--- config.mk ---
export PLATFORM = ihp-sg13g2
export DESIGN_NAME = seg7_scan_driver
export DESIGN_NICKNAME = d
export VERILOG_FILES = /design/src/rtl/seg7_pkg.sv /design/src/rtl/seg7_glyph.sv /design/src/rtl/seg7_scan_driver.sv
export SDC_FILE = /design/constraint.sdc
export NUM_CORES = 1
export LEC_CHECK = 0
export BUFFER_PORTS_ARGS = -buffer_cell sg13g2_buf_1
export CORE_ASPECT_RATIO = 0.75
export CORE_MARGIN = 17
export CORE_UTILIZATION = 50
export CTS_BUF_LIST = sg13g2_buf_8
export CTS_CLUSTER_DIAMETER = 40
export CTS_CLUSTER_SIZE = 7
export DETAILED_ROUTE_END_ITERATION = 7
export PLACE_DENSITY_LB_ADDON = 0.05
export SLEW_MARGIN = 20
export SYNTH_ARGS = -nofsm -noshare
export SYNTH_HDL_FRONTEND = slang
export SYNTH_SLANG_ARGS = --single-unit
--- constraint.sdc ---
create_clock -name clk -period 1.8 [get_ports clk]
set_input_delay 0.54 -clock clk [delete_from_list [all_inputs] [get_ports clk]]
set_output_delay 0.54 -clock clk [all_outputs]
set_load 0.1 [all_outputs]
--- src/rtl/seg7_pkg.sv ---
// -----------------------------------------------------------------------------
// seg7_pkg
// Shared definitions for the seven-segment scan driver.
//   seg_t        : active-low glyph, index 0 = segment a ... index 6 = segment g
//   SEG_BLANK    : all segments dark
//   SEG_MINUS    : segment g only
//   SEG_DIGIT    : glyphs for codes 0..15 (0-9 decimal, 10-15 hex A,b,C,d,E,F)
//   CODE_MINUS   : code that renders as a minus sign when hex mode is off
//   idx_width()  : width of the scan index register for a given digit count
// -----------------------------------------------------------------------------
package seg7_pkg;

    // Ascending range so that a literal written "abcdefg" lands a on index 0.
    typedef logic [0:6] seg_t;

    localparam seg_t SEG_BLANK = 7'b1111111;
    localparam seg_t SEG_MINUS = 7'b1111110;

    localparam logic [3:0] CODE_MINUS = 4'd10;

    localparam seg_t SEG_DIGIT [0:15] = '{
        7'b0000001,     // 0
        7'b1001111,     // 1
        7'b0010010,     // 2
        7'b0000110,     // 3
        7'b1001100,     // 4
        7'b0100100,     // 5
        7'b0100000,     // 6
        7'b0001111,     // 7
        7'b0000000,     // 8
        7'b0001100,     // 9
        7'b0001000,     // A
        7'b1100000,     // b
        7'b0110001,     // C
        7'b1000010,     // d
        7'b0110000,     // E
        7'b0111000      // F
    };

    // Scan index width; never narrower than one bit.
    function automatic int idx_width(input int num_digits);
        return (num_digits <= 2) ? 1 : $clog2(num_digits);
    endfunction

endpackage

--- src/rtl/seg7_glyph.sv ---
// -----------------------------------------------------------------------------
// seg7_glyph
// Combinational 4-bit code to active-low seven-segment glyph decoder.
//   code     : digit code 0..15
//   hex_mode : 1 = codes 10..15 render A,b,C,d,E,F
//              0 = code 10 renders minus, codes 11..15 render blank
//   segments : active-low a..g (index 0 = a)
// -----------------------------------------------------------------------------
module seg7_glyph
    import seg7_pkg::*;
(
    input  logic [3:0] code,
    input  logic       hex_mode,
    output seg_t       segments
);

    always_comb begin
        segments = SEG_BLANK;
        if (hex_mode || (code < CODE_MINUS)) begin
            segments = SEG_DIGIT[code];
        end else if (code == CODE_MINUS) begin
            segments = SEG_MINUS;
        end
    end

endmodule

--- src/rtl/seg7_scan_driver.sv ---
// -----------------------------------------------------------------------------
// seg7_scan_driver
// Time-multiplexed controller for an N-digit common-anode seven-segment display.
// A prescaler keeps each digit lit for REFRESH_DIV cycles; the scan walks from
// the leftmost digit (NUM_DIGITS-1) down to digit 0 and wraps. Display data is
// loaded into a staging buffer and only copied into the shadow (displayed)
// buffer at a frame boundary, so a frame never shows a mix of old and new data.
//
// Ports
//   clk          : system clock
//   reset        : synchronous, active-high
//   enable       : 0 = all anodes off, prescaler and scan index hold
//   load         : 1-cycle strobe capturing digits_in/dp_in/blank_in
//   digits_in    : digit k code at [4k+3:4k]; k = NUM_DIGITS-1 is leftmost
//   dp_in        : 1 = decimal point lit on digit k
//   blank_in     : 1 = digit k forced dark (segments and dp)
//   anode_active : active-low digit select, one-hot-zero at the scan index
//   segments     : active-low a..g (index 0 = a)
//   dp           : active-low decimal point
//   frame_tick   : 1-cycle pulse the cycle after each frame boundary
// -----------------------------------------------------------------------------
module seg7_scan_driver
    import seg7_pkg::*;
#(
    parameter int NUM_DIGITS  = 4,
    parameter int REFRESH_DIV = 100000,
    parameter bit HEX_MODE    = 1'b0,
    parameter bit LZ_SUPPRESS = 1'b1
) (
    input  logic                    clk,
    input  logic                    reset,
    input  logic                    enable,
    input  logic                    load,
    input  logic [4*NUM_DIGITS-1:0] digits_in,
    input  logic [NUM_DIGITS-1:0]   dp_in,
    input  logic [NUM_DIGITS-1:0]   blank_in,
    output logic [NUM_DIGITS-1:0]   anode_active,
    output logic [0:6]              segments,
    output logic                    dp,
    output logic                    frame_tick
);

    localparam int IDX_W   = idx_width(NUM_DIGITS);
    localparam int PRESC_W = $clog2(REFRESH_DIV);

    localparam logic [IDX_W-1:0]   IDX_LAST   = IDX_W'(NUM_DIGITS - 1);
    localparam logic [IDX_W-1:0]   IDX_ONE    = IDX_W'(1);
    localparam logic [PRESC_W-1:0] PRESC_LAST = PRESC_W'(REFRESH_DIV - 1);
    localparam logic [PRESC_W-1:0] PRESC_ONE  = PRESC_W'(1);

    // ---------------------------------------------------------------------
    // State
    // ---------------------------------------------------------------------
    logic [PRESC_W-1:0]      r_presc;
    logic [IDX_W-1:0]        r_idx;

    logic [4*NUM_DIGITS-1:0] r_stage_digits;
    logic [NUM_DIGITS-1:0]   r_stage_dp;
    logic [NUM_DIGITS-1:0]   r_stage_blank;
    logic                    r_pending;

    logic [4*NUM_DIGITS-1:0] r_shadow_digits;
    logic [NUM_DIGITS-1:0]   r_shadow_dp;
    logic [NUM_DIGITS-1:0]   r_shadow_blank;

    logic [NUM_DIGITS-1:0]   r_anode;
    seg_t                    r_segments;
    logic                    r_dp;
    logic                    r_frame_tick;

    // ---------------------------------------------------------------------
    // Prescaler and scan index
    // ---------------------------------------------------------------------
    logic                    w_presc_tc;
    logic                    w_boundary;
    logic [PRESC_W-1:0]      w_presc_next;
    logic [IDX_W-1:0]        w_idx_next;

    assign w_presc_tc = enable && (r_presc == PRESC_LAST);
    // The frame boundary is the step from digit 0 back to the leftmost digit.
    assign w_boundary = w_presc_tc && (r_idx == '0);

    always_comb begin
        w_presc_next = r_presc;
        w_idx_next   = r_idx;
        if (enable) begin
            if (w_presc_tc) begin
                w_presc_next = '0;
                w_idx_next   = (r_idx == '0) ? IDX_LAST : (r_idx - IDX_ONE);
            end else begin
                w_presc_next = r_presc + PRESC_ONE;
            end
        end
    end

    always_ff @(posedge clk) begin
        if (reset) begin
            r_presc <= '0;
            r_idx   <= IDX_LAST;
        end else begin
            r_presc <= w_presc_next;
            r_idx   <= w_idx_next;
        end
    end

    // ---------------------------------------------------------------------
    // Staging / shadow buffers
    // A load that lands exactly on a boundary bypasses staging so the new
    // data is shown for the whole frame that is just starting.
    // ---------------------------------------------------------------------
    always_ff @(posedge clk) begin
        if (reset) begin
            r_stage_digits  <= '0;
            r_stage_dp      <= '0;
            r_stage_blank   <= '0;
            r_pending       <= 1'b0;
            r_shadow_digits <= '0;
            r_shadow_dp     <= '0;
            r_shadow_blank  <= '0;
        end else begin
            if (load) begin
                r_stage_digits <= digits_in;
                r_stage_dp     <= dp_in;
                r_stage_blank  <= blank_in;
            end

            if (load && w_boundary) begin
                r_shadow_digits <= digits_in;
                r_shadow_dp     <= dp_in;
                r_shadow_blank  <= blank_in;
                r_pending       <= 1'b0;
            end else if (load) begin
                r_pending       <= 1'b1;
            end else if (w_boundary && r_pending) begin
                r_shadow_digits <= r_stage_digits;
                r_shadow_dp     <= r_stage_dp;
                r_shadow_blank  <= r_stage_blank;
                r_pending       <= 1'b0;
            end
        end
    end

    // ---------------------------------------------------------------------
    // Per-digit view of the shadow buffer and leading-zero detection
    // ---------------------------------------------------------------------
    logic [3:0]            w_code [NUM_DIGITS];
    logic [NUM_DIGITS-1:0] w_is_zero;
    logic [NUM_DIGITS-1:0] w_zero_run;   // digit k and everything left of it is 0, no dp
    logic [NUM_DIGITS-1:0] w_lz_dark;

    for (genvar gi = 0; gi < NUM_DIGITS; gi++) begin : g_digit
        assign w_code[gi]    = r_shadow_digits[4*gi +: 4];
        assign w_is_zero[gi] = (w_code[gi] == 4'd0) && !r_shadow_dp[gi];

        // Digit 0 always shows something, even when the whole value is zero.
        if (gi == 0) begin : g_units
            assign w_lz_dark[gi] = 1'b0;
        end else begin : g_upper
            assign w_lz_dark[gi] = LZ_SUPPRESS && w_zero_run[gi];
        end
    end

    // Chained inside one process so the run propagates from the left edge.
    always_comb begin
        w_zero_run = '0;
        w_zero_run[NUM_DIGITS-1] = w_is_zero[NUM_DIGITS-1];
        for (int k = NUM_DIGITS - 2; k >= 0; k--) begin
            w_zero_run[k] = w_zero_run[k+1] && w_is_zero[k];
        end
    end

    // ---------------------------------------------------------------------
    // Selected digit decode
    // ---------------------------------------------------------------------
    logic [3:0] w_sel_code;
    logic       w_sel_dark;
    seg_t       w_glyph;

    assign w_sel_code = w_code[r_idx];
    assign w_sel_dark = r_shadow_blank[r_idx] || w_lz_dark[r_idx];

    seg7_glyph u_glyph (
        .code     (w_sel_code),
        .hex_mode (HEX_MODE),
        .segments (w_glyph)
    );

    // ---------------------------------------------------------------------
    // Registered pin drivers (one cycle behind the scan index)
    // ---------------------------------------------------------------------
    always_ff @(posedge clk) begin
        if (reset) begin
            r_anode      <= '1;
            r_segments   <= SEG_BLANK;
            r_dp         <= 1'b1;
            r_frame_tick <= 1'b0;
        end else begin
            r_frame_tick <= w_boundary;
            if (!enable) begin
                r_anode    <= '1;
                r_segments <= SEG_BLANK;
                r_dp       <= 1'b1;
            end else begin
                r_anode    <= ~(NUM_DIGITS'(1) << r_idx);
                r_segments <= w_sel_dark ? SEG_BLANK : w_glyph;
                r_dp       <= w_sel_dark ? 1'b1 : !r_shadow_dp[r_idx];
            end
        end
    end

    assign anode_active = r_anode;
    assign segments     = r_segments;
    assign dp           = r_dp;
    assign frame_tick   = r_frame_tick;

endmodule

Word-level counts from Yosys, hierarchy flattened
Memories as Yosys holds them, arrays and structs flattened.
Index checks and enable logic that the tools add are counted.
{"block": "totals", "register_bits": 81, "latch_bits": 0, "ram_bits": 0, "mem_bits_ro": 112, "word_cells": 79, "mem_count": 1}
{"memory": "(name not given)", "words": 16, "word_bits": 7, "read_ports": 1, "rd_ports_with_merged_regs": 0, "wr": 0, "line": "seg7_glyph.sv:20", "rtl": "segments = SEG_DIGIT[code];"}
{"block": "classes", "add_sub_neg": 2, "n_mul": 0, "div_mod_pow": 0, "n_lt_le_gt_ge": 4, "n_eq_ne": 3, "shift": 1, "n_mux": 26, "bitwise_logic": 4, "reduce_logical": 25}
{"op": "$mux 16", "count": 3}
{"op": "$mux 4", "count": 8}
{"op": "$mux 7", "count": 3}
{"op": "$add 17x1->17 const B", "count": 1}
{"op": "$eq 17x17->1 const B", "count": 1}
{"op": "$mux 17", "count": 1}
{"op": "$logic_not 4->1", "count": 3}
{"op": "$logic_and 1x1->1", "count": 9}
{"op": "$bmux 4 s2", "count": 1}
{"op": "$bmux 1 s2", "count": 3}
{"op": "$mux 1", "count": 6}
{"op": "$ge 5x5->1 const B", "count": 1}
{"op": "$not 4->5", "count": 1}
{"op": "$eq 4x4->1 const B", "count": 1}
{"op": "$logic_not 1->1", "count": 4}
{"op": "$lt 4x4->1 const B", "count": 1}
{"op": "$not 4->4", "count": 1}
{"op": "$reduce_and 2->1", "count": 2}
{"op": "$reduce_bool 2->1", "count": 2}
{"op": "$reduce_or 2->1", "count": 2}
{"op": "$shl 1x2->4 const A", "count": 1}
{"op": "$ge 3x3->1 const B", "count": 1}
{"op": "$lt 2x3->1 const B", "count": 1}
{"op": "$not 2->3", "count": 1}
{"op": "other kinds (7)", "count": 7}

Depth between registers and ports, before layout
Gate-level depths: netlist of the first run.
{"block": "depth", "word_depth": 9, "depth_mapped": 7, "mapped_depth_nobuf": 5}

Hierarchy
From an unflattened synthesis of the first run, not the netlist that was laid out.
{"block": "hier_totals", "cells_unflattened": 375, "hier_area_um2": 7219.4}
{"mod": "seg7_scan_driver", "instances": 1, "cells_each": 334, "area_each_um2": 6713.3, "seq_area_each_um2": 3968.1}
{"mod": "seg7_glyph", "instances": 1, "cells_each": 41, "area_each_um2": 506.1, "seq_area_each_um2": 0.0}

Worst setup path before layout of the first run
OpenSTA, ideal clock, no wires.
{"block": "synth_path", "path_kind": "in2reg", "startpoint": "input port enable", "endpoint": "register r_shadow_digits[4]", "t_arrival_ns": 1.401, "t_required_ns": 1.674, "setup_slack_ns": 0.273, "stages": 7, "cell_sequence": "and4_2 and4_1 and4_1 buf_4 buf_4 o21ai_1 a21oi_1"}
{"block": "synth_via", "elab_chain_cells": 5}
{"element": "from (decl)", "line": "seg7_scan_driver.sv:32", "rtl": "input logic enable,"}
{"element": "$logic_and 1x1->1 (*)", "line": "seg7_scan_driver.sv:79", "rtl": "assign w_presc_tc = enable && (r_presc == PRESC_LAST);"}
{"element": "$logic_and 1x1->1 (*)", "line": "seg7_scan_driver.sv:81", "rtl": "assign w_boundary = w_presc_tc && (r_idx == '0);"}
{"element": "$logic_and 1x1->1 (on tied branches)", "line": "seg7_scan_driver.sv:127, seg7_scan_driver.sv:134"}
{"element": "$ne 2x1->1 (no line) / $reduce_bool 2->1 (equally long branches)"}
{"element": "$reduce_and 2->1 (no line)"}
{"element": "to (signal assigned)", "line": "seg7_scan_driver.sv:128", "rtl": "r_shadow_digits <= digits_in;"}
{"element": "to (signal assigned)", "line": "seg7_scan_driver.sv:135", "rtl": "r_shadow_digits <= r_stage_digits;"}
{"element": "to (decl)", "line": "seg7_scan_driver.sv:62", "rtl": "logic [4*NUM_DIGITS-1:0] r_shadow_digits;"}
Mark *: on every way between the ends. The rest lies on a longest branch, timed or not.
A chain may end at the register's enable or synchronous reset.

Worst setup path after layout of the first run
{"block": "layout_path", "startpoint": "input port enable", "endpoint": "register r_shadow_digits[5]"}
Same word-level chain as after synthesis.

==> run_results.csv, run 1 <==
group,metric,value,unit
timing,relSlewSlack,83.02,%
timing,fin_worst_skew,0.004666,ns
synthesis,yosys.area_share.simple,23.96,%
synthesis,yosys_register_bits,81,
floorplan,die-area,0.02439,mm2
clock_network,cts_setup_buffers,0,
setup_path,r2r_start,"r_presc[1]",
floorplan,ios,41,
pwr,irDropWorstVdd,0.003868,V
run_status,failed_checks,"fanout limit",
min_path,hold_class,"reg -> reg",
timing,setup_viol,0,
timing,setup-tns-final,0,ns
drt,vias,3467,
floorplan,rows,27,
floorplan,coreArea,0.01430,mm2
global_route,grt_use_total,7.829,%
clock_network,h-tree-depth,4,
floorplan,dieHeight,139.6,um
synthesis,synth_comb_area_leader,"simple AND/OR/NAND/NOR gates",
floorplan,taps,0,
setup_path,start_kind,"input pin",
placed_design,portBuffers,40,
clock_network,root_buffer,"buf_8",
clock_network,cts.clk_slew.worst_paths,0.03,ns
drt,vias_per_cell,5.547,
clock_network,cts.sink_count,81,
timing,hold_ws,0.2932,ns
synthesis,synth-xor-area-share,2.540,%
drt,drc,0,
floorplan,initial_core_util,51.93,%
placed_design,hpwl,10290,um
setup_path,worstPathArrival,1.60,ns
clock_network,clockBufferDepth,2,
final_layout,drive_above_1_share,4.480,%
final_layout,postLayoutCellArea,0.008989,mm2
drt,drtPass1Iterations,4,
synthesis,yosysWarnings,1,
timing,drv_fanout,1,
timing,period_minus_slack,1.495,ns
timing,tightest_slew,0.4256,ns
clock_network,numCtsBuffers,17,
setup_path,crit_type,"in -> reg",
setup_path,required,1.90,ns
synthesis,synth_area_per_cell,16.54,um2
floorplan,dieWidth,174.7,um
synthesis,synth_area,0.007428,mm2
placed_design,place.gp.congestion,0.4726,
synthesis,syn_inst,449,
setup_path,crit_start,"enable",
timing,hold_viol_final,0,
synthesis,ys_types,29,
global_route,grt_overflow_total,0,
setup_path,crit_path_max_fanout,8,
timing,fmax,668.8,MHz
drt,drt_iter0_markers,214,
clock_network,clock_latency,0.23,ns
timing,rsz0062_at_grt,"false",
global_route,grt_pass1_vias,3719,
run_status,status,"finished with violations",
final_layout,syn_to_final_growth,21.01,%
min_path,hold_path_startpoint,"r_presc[15]",
drt,ant_nets,0,
clock_network,cts_hold_buf,0,
placed_design,place_area,0.008506,mm2
clock_network,cts_resized,0,
drt,wl,13360,um
clock_network,cts_tree,"built",
synthesis,synth.area.mux_share,3.322,%
timing,fin_crit_sh,83.07,%
final_layout,diodes,0,
timing,final_max_slew_viol_count,0,
drt,avgRoutedWirePerCell,21.38,um
global_route,grt_pass1_wl,22010,um
pwr,p_leak,368.4,nW
flow_run,max_cap_violations,0,
global_route,grt_max_degree,17,
synthesis,synth_compound_area_share,11.90,%
setup_path,cp-end-kind,"register",
final_layout,nNetsFinal,640,
global_route,antenna_found_initial,0,
synthesis,seq_area_frac_synth,53.42,%
pwr,power_per_cell_area,421.9,mW/mm2
-- critical path: stages --
cell and delay (ns):
buf_1 0.06, and4_2 0.18, and4_1 0.21, and4_1 0.30, buf_8 0.14, o21ai_1 0.08
a21oi_1 0.09
-- synthesized netlist by cell type --
| cell type | count | share of area, % |
|---|---|---|
| nand2b_1 | 6 | 0.73 |
| and2_1 | 7 | 0.85 |
| or2_1 | 2 | 0.24 |
| nand3b_1 | 3 | 0.51 |
| nor3_1 | 8 | 0.98 |
| xnor2_1 | 8 | 1.6 |
| dfrbpq_1 | 81 | 53 |
| nor4_1 | 23 | 3.4 |
| and4_1 | 4 | 0.78 |
| nor2b_1 | 10 | 1.2 |
| buf_1 | 23 | 2.2 |
| nor2_1 | 39 | 3.8 |
| mux4_1 | 6 | 3.1 |
| nor4_2 | 2 | 0.59 |
| inv_1 | 18 | 1.3 |
| mux2_1 | 1 | 0.24 |
| tiehi | 1 | 0.098 |
| or4_1 | 1 | 0.20 |
| buf_2 | 5 | 0.61 |
| buf_4 | 3 | 0.59 |
| a221oi_1 | 7 | 1.4 |
| a21o_1 | 3 | 0.51 |
| a21oi_1 | 49 | 6.0 |
| nand3_1 | 12 | 1.5 |
| and4_2 | 1 | 0.22 |
| o21ai_1 | 33 | 4.0 |
| xor2_1 | 5 | 0.98 |
| nand4_1 | 8 | 1.2 |
| nand2_1 | 80 | 7.8 |
-- final timing paths --
| path | endpoint | slack, ns | cells after the start |
|---|---|---|---|
| worst max-delay path | r_shadow_digits[5] | 0.30 | 7 |
| worst max register to register | r_shadow_digits[5] | 0.39 | 6 |
| worst min register to register | r_presc[15] | 0.29 | 2 |
| worst min-delay path | r_presc[15] | 0.29 | 2 |
-- metrics by stage --
step | util (%) | setup WS, ns | instances | total power, mW
2_1_floorplan | - | 0.2730 | 529 | 2.546
3_3_place_gp | 59.46 | 0.1211 | 593 | 2.598
3_5_place_dp | 59.46 | 0.08648 | 593 | 2.600
4_1_cts | 62.84 | 0.3199 | 625 | 3.815
5_1_grt | 62.84 | 0.2505 | 625 | 3.919
6_report | 62.84 | 0.3048 | 625 | 3.792
-- routing by layer --
layer | track usage (%) | wire length, um | up-vias
Metal4 | 0.2821 | 182 | 0
Metal5 | 0 | 0 | -
Metal1 | - | - | 1881
Metal3 | 13.90 | 6810 | 39
Metal2 | 17.56 | 6371 | 1547
-- cells in the final DEF, fill, tap and decap left out, types with 2 or more instances in the layout --
master,instances
nand2_1,80
nor4_1,23
dfrbpq_1,81
a21oi_1,49
xor2_1,5
mux4_1,6
nand3_1,12
buf_2,4
inv_1,33
and4_1,4
buf_8,20
tiehi,81
nand4_1,8
a221oi_1,7
nor3_1,8
o21ai_1,33
nand3b_1,3
a21o_1,3
or2_1,2
nor2b_1,10
buf_1,87
xnor2_1,8
nand2b_1,6
nor4_2,2
and2_1,7
nor2_1,39
-- kinds of logic after synthesis --
kind of cell | Yosys count
AOI/OAI and AO/OA | 92
other | 1
DFF | 81
xor gates and xnor gates | 13
and+or+nand+nor | 206
buffers and inverters | 49
muxes | 7
-- flip-flops by register name, summed over array words and instances, names as in the netlist --
name and count:
r_idx 2, r_shadow_digits 16, r_presc 17, segments 7, anode_active 4, frame_tick 1, r_shadow_dp 4, dp 1
r_stage_blank 4, r_shadow_blank 4, r_pending 1, r_stage_digits 16, r_stage_dp 4
-- cell type report --
| type | count | area [um2] |
|---|---|---|
| Clock buffer | 17 | 401.0 |
| Clock inverter | 15 | 81.65 |
| Fill cell | 763 | 5316 |
| Inverter | 18 | 97.98 |
| Multi-Input combinational cell | 318 | 3099 |
| Sequential cell | 81 | 3968 |
| Tie cell | 81 | 587.9 |
| Timing Repair Buffer | 95 | 753.0 |
-- power by group --
group | internal (mW) | switching, mW | total, mW
registers | 2.43 | 0.0163 | 2.45
clock network | 0.712 | 0.499 | 1.21
logic | 0.0427 | 0.0907 | 0.133
(Power assumes the default switching activity.)
==> run 2, diff against run 1 <==
--- a/config.mk
+++ b/config.mk
@@ -5,6 +5,7 @@
 export SDC_FILE = /design/constraint.sdc
 export NUM_CORES = 1
 export LEC_CHECK = 0
+export ABC_AREA = 1
 export BUFFER_PORTS_ARGS = -buffer_cell sg13g2_buf_1
 export CORE_ASPECT_RATIO = 0.75
 export CORE_MARGIN = 17
==> constraint.sdc (replaced) <==
create_clock -name clk -period 1.5 [get_ports clk]
set_input_delay 0.45 -clock clk [delete_from_list [all_inputs] [get_ports clk]]
set_output_delay 0.45 -clock clk [all_outputs]
set_load 0.1 [all_outputs]
==> run_results.csv, run 2 <==
group,metric,value,unit
synthesis,yosys-top-cells-count,"nand2_1, dfrbpq_1, inv_1",
floorplan,coreArea,0.01519,mm2
final_layout,largest_reg_flops,17,
synthesis,synth.area.top_cells,"dfrbpq_1, nand2_1, inv_1",
drt,drc,0,
placed_design,place.gp.congestion,0.4663,
timing,setup_viol,0,
placed_design,hpwl,10250,um
clock_network,cts.sink_count,81,
global_route,grt_pass1_vias,3679,
setup_path,required,1.61,ns
floorplan,dieWidth,178.0,um
synthesis,synth_area,0.007777,mm2
timing,fmax,752.2,MHz
synthesis,synth_area_per_cell,14.93,um2
synthesis,synth_flop_cell,"dfrbpq_1",
placed_design,place_ws,-0.03217,ns
final_layout,nNetsFinal,708,
timing,final_max_slew_viol_count,0,
final_layout,drive_above_1_share,14.29,%
synthesis,seq_area_frac_synth,51.03,%
run_status,failed_checks,"fanout limit",
floorplan,die-area,0.02528,mm2
clock_network,cts_tree,"built",
timing,period_minus_slack,1.329,ns
drt,vias,3424,
setup_path,worstPathArrival,1.43,ns
synthesis,ys_types,30,
timing,relSlewSlack,83.17,%
clock_network,h-tree-depth,4,
global_route,grt_overflow_total,0,
timing,fin_crit_sh,88.62,%
clock_network,numCtsBuffers,17,
synthesis,synth_most_common_cell,"nand2_1",
synthesis,yosys_register_bits,81,
floorplan,ios,41,
global_route,grt_pass1_wl,21270,um
drt,vias_per_cell,4.941,
timing,fin_ws,0.1706,ns
synthesis,syn_inst,521,
pwr,power_per_cell_area,495.4,mW/mm2
clock_network,cts_hold_buf,0,
placed_design,place_area,0.008736,mm2
setup_path,crit_type,"reg -> reg",
final_layout,syn_to_final_growth,18.60,%
final_layout,reg.largest.list,"r_presc (17), r_shadow_digits (16), r_stage_digits (16)",
setup_path,crit_path_max_fanout,8,
floorplan,initial_core_util,51.19,%
run_status,status,"finished with violations",
floorplan,dieHeight,142.0,um
final_layout,diodes,0,
clock_network,cts.clk_slew.worst_paths,0.03,ns
min_path,hold_class,"reg -> reg",
drt,wl,12950,um
timing,hold_viol_final,0,
clock_network,clock_latency,0.23,ns
synthesis,yosysWarnings,1,
global_route,grt_max_degree,17,
timing,rsz0062_at_grt,"false",
setup_path,cp-end-kind,"register",
setup_path,start_kind,"register",
timing,tightest_slew,0.4221,ns
final_layout,final_util,60.71,%
final_layout,final_common_cell,"nand2_1",
final_layout,postLayoutCellArea,0.009223,mm2
clock_network,root_buffer,"buf_8",
timing,fin_worst_skew,0.007692,ns
placed_design,portBuffers,40,
final_layout,layout_common_cells,"nand2_1, inv_1, dfrbpq_1, tiehi, buf_1",
global_route,grt_use_total,7.350,%
global_route,antenna_found_initial,0,
drt,avgRoutedWirePerCell,18.69,um
synthesis,yosys.area.top_type,"dfrbpq_1",
synthesis,synth.top_cell.area_share,51.03,%
drt,ant_nets,0,
drt,drt_iter0_markers,149,
flow_run,max_cap_violations,0,
floorplan,rows,28,
final_layout,largest-register,"r_presc",
pwr,irDropWorstVdd,0.02731,V
setup_path,r2r_setup_slack,0.17,ns
timing,drv_fanout,1,
clock_network,clockBufferDepth,2,
drt,drtPass1Iterations,4,
clock_network,cts_setup_buffers,0,
pwr,p_leak,414.5,nW
floorplan,taps,0,
==> run 2: changes by cell type in the layout (fill, tap and decap cells not counted), sizes merged, moves of 5 or more <==
cell / before / now
nor4: 25 / 0
a221oi: 7 / 1
inv: 33 / 89
xor2: 5 / 0
xnor2: 8 / 0
nor3: 8 / 13
nand2b: 6 / 25
nand2: 80 / 138
buf: 112 / 101
mux4: 6 / 0
==> run 2: repair_timing <==
| action | 4_1_cts | 5_1_grt |
|---|---|---|
| hold endpoints to repair | 0 | 0 |
| resized for setup | 0 | 1 |
| setup endpoints to repair | 0 | 1 |
==> run 2: layout make-up <==
class	count	area, um2
clock buffer	17	401.0
clock inverter	15	81.65
fill	852	5968
inverter	74	404.6
multi-input combinational	341	3084
sequential	81	3968
tie	81	587.9
timing repair buffer	84	694.9
==> run 2: worst max-delay path, stage by stage, from the launching register on <==
cell	delay, ns
dfrbpq_1	0.20
nand2_1	0.06
inv_1	0.07
nand4_1	0.11
nor2_1	0.18
nand3_1	0.17
nor2b_2	0.14
buf_2	0.19
a21oi_1	0.09
==> run 2: final timing paths <==
check	start	end	depth (start not counted)
max reg2reg	r_presc[9]	r_shadow_digits[15]	8
min reg2reg	r_stage_dp[3]	r_stage_dp[3]	2
min	r_stage_dp[3]	r_stage_dp[3]	2
max	r_presc[9]	r_shadow_digits[15]	8
==> run 2: kinds of logic after synthesis <==
logic type / after synthesis / share of synthesized area, %
DFF: 81 / 51.03
and+or+nand+nor: 251 / 27.51
buffers and inverters: 98 / 9.263
other: 1 / 0.09333
AOI/OAI and AO/OA: 90 / 12.11
==> run 2: metrics by stage <==
stage,TNS [ns],hold WS (ns),total power [mW],std cells
final,0,0.2934,4.568,693
after global routing,0,0.3053,4.737,693
after CTS,0,0.2950,4.610,693
after detailed placement,-0.3576,0.2856,3.146,661
after global placement,-0.01170,0.2829,3.139,659
after floorplan,0,0.2734,3.087,601
==> run 2: report_power, final <==
group / switching, mW / internal [mW]
Combinational: 0.127 / 0.0649
Sequential: 0.00815 / 2.92
Clock: 0.592 / 0.855
Total: 0.727 / 3.84
==> run 2: layer usage <==
| layer | up-vias | global-route usage, % | routed length [um] |
|---|---|---|---|
| Metal1 | 1941 | - | - |
| Metal2 | 1451 | 16.48 | 6455 |
| Metal3 | 32 | 13.23 | 6351 |
| Metal4 | 0 | 0 | 144 |
| Metal5 | - | 0 | 0 |
==> run 3, diff against run 2 <==
--- a/config.mk
+++ b/config.mk
@@ -5,7 +5,6 @@
 export SDC_FILE = /design/constraint.sdc
 export NUM_CORES = 1
 export LEC_CHECK = 0
-export ABC_AREA = 1
 export BUFFER_PORTS_ARGS = -buffer_cell sg13g2_buf_1
 export CORE_ASPECT_RATIO = 0.75
 export CORE_MARGIN = 17
==> run_results.csv, run 3 (synthesized netlist as in run 1, its figures left out) <==
group,metric,value,unit
clock_network,root_buffer,"buf_8",
clock_network,cts.sink_count,81,
final_layout,diodes,0,
drt,drt_iter0_markers,219,
drt,vias_per_cell,5.513,
timing,fin_crit_sh,92.85,%
setup_path,start_kind,"register",
global_route,grt_max_degree,17,
timing,tightest_slew,0.4246,ns
clock_network,cts_tree,"built",
placed_design,portBuffers,40,
setup_path,cp-end-kind,"register",
min_path,hold_path_startpoint,"r_shadow_blank[3]",
min_path,hold_class,"reg -> reg",
floorplan,dieHeight,139.6,um
pwr,p_leak,361.3,nW
setup_path,path_cells,"nand4_1 -> nor4_1 -> nand3_1 -> or4_1 -> o21ai_1",
clock_network,clock_latency,0.23,ns
setup_path,worstPathArrival,1.49,ns
global_route,grt_use_total,7.683,%
min_path,hold_end,"r_shadow_blank[3]",
flow_run,max_cap_violations,0,
clock_network,cts_resized,0,
timing,final_max_slew_viol_count,0,
setup_path,critPathSlowestCell,"nor4_1",
drt,ant_nets,0,
run_status,failed_checks,"fanout limit",
floorplan,initial_core_util,51.93,%
setup_path,reg2reg_depth,5,
floorplan,die-area,0.02439,mm2
drt,drc,0,
setup_path,timing.rr.end,"r_presc[16]",
drt,avgRoutedWirePerCell,21.01,um
setup_path,crit_type,"reg -> reg",
clock_network,clockBufferDepth,2,
global_route,antenna_found_initial,0,
timing,rsz0062_at_grt,"false",
setup_path,cp.buffers_inverters,0,
floorplan,taps,0,
timing,fin_worst_skew,0.006215,ns
placed_design,hpwl,10490,um
timing,relSlewSlack,83.07,%
pwr,power,4.576,mW
clock_network,cts_hold_buf,0,
drt,wl,13410,um
drt,vias,3517,
pwr,irDropWorstVdd,0.01252,V
floorplan,coreArea,0.01430,mm2
setup_path,cpPeakStageDelay,0.38,ns
timing,period_minus_slack,1.393,ns
final_layout,final_common_cell,"buf_1",
setup_path,crit_family,"simple AND/OR/NAND/NOR gates",
floorplan,dieWidth,174.7,um
final_layout,largest-register,"r_presc",
placed_design,dp_cells,606,
clock_network,numCtsBuffers,17,
global_route,grt_pass1_vias,3647,
final_layout,largest_reg_flops,17,
timing,setup_viol,0,
pwr,power_per_cell_area,502.0,mW/mm2
timing,hold_ws,0.2928,ns
clock_network,cts_setup_buffers,0,
global_route,grt_overflow_total,0,
setup_path,r2r_setup_slack,0.11,ns
min_path,hold_depth,2,
setup_path,r2r_start,"r_presc[5]",
run_status,status,"finished with violations",
clock_network,cts.clk_slew.worst_paths,0.03,ns
final_layout,postLayoutCellArea,0.009116,mm2
floorplan,rows,27,
timing,hold_viol_final,0,
timing,drv_fanout,1,
global_route,grt_pass1_wl,21870,um
setup_path,required,1.60,ns
drt,drtPass1Iterations,4,
placed_design,place_area,0.008633,mm2
floorplan,ios,41,
timing,fmax,718.0,MHz
final_layout,syn_to_final_growth,22.72,%
placed_design,place.gp.congestion,0.4720,
setup_path,crit_path_max_fanout,5,
final_layout,layout_common_cells,"buf_1, dfrbpq_1, tiehi",
timing,setup-tns-final,0,ns
final_layout,layoutNonFillerInstCount,638,
final_layout,nNetsFinal,653,
clock_network,h-tree-depth,4,
final_layout,reg.largest.list,"r_presc (17), r_shadow_digits (16), r_stage_digits (16)",
final_layout,drive_above_1_share,5.799,%
run 3: metal layers:
layer	wire (um)	track usage, %	share of wire (%)	vias to the layer above
Metal1	-	-	-	1907
Metal2	6373	17.15	48	1556
Metal3	6845	13.92	51	54
Metal4	187	0	1.4	0
Metal5	0	0	0	-
run 3: worst reg2reg max path, stage by stage, from the launching register on:
cell and delay [ns]:
dfrbpq_1 0.24, nand4_1 0.23, nor4_1 0.38, nand3_1 0.18
or4_1 0.19, o21ai_1 0.04
run 3: worst max path at each step:
stage | startpoint | end | depth (start not counted)
6_report | r_presc[5] | r_presc[16] | 5
5_1_grt | r_presc[5] | r_presc[16] | 5
3_3_place_gp | enable | r_shadow_digits[2] | 7
3_5_place_dp | enable | r_shadow_digits[2] | 7
2_1_floorplan | enable | r_shadow_digits[4] | 7
4_1_cts | enable | r_shadow_digits[2] | 7
run 3: where the power goes:
| part | switching [mW] | internal [mW] |
|---|---|---|
| combinational | 0.113 | 0.0575 |
| clock | 0.613 | 0.855 |
| sequential | 0.0199 | 2.92 |
run 3: final cells by class:
class | instances | area, um2
Clock buffer | 17 | 401.0
Clock inverter | 15 | 81.65
Fill cell | 759 | 5189
Inverter | 18 | 97.98
Multi-Input combinational cell | 318 | 3099
Sequential cell | 81 | 3968
Tie cell | 81 | 587.9
Timing Repair Buffer | 108 | 880.0
run 3: metrics by stage:
stage               utilization, %  setup slack, ns
floorplan                        -          0.06298
global placement             60.35         -0.01852
detailed placement           60.35         -0.05178
CTS                          63.72           0.1751
global route                 63.72          0.01457
finish                       63.72           0.1072
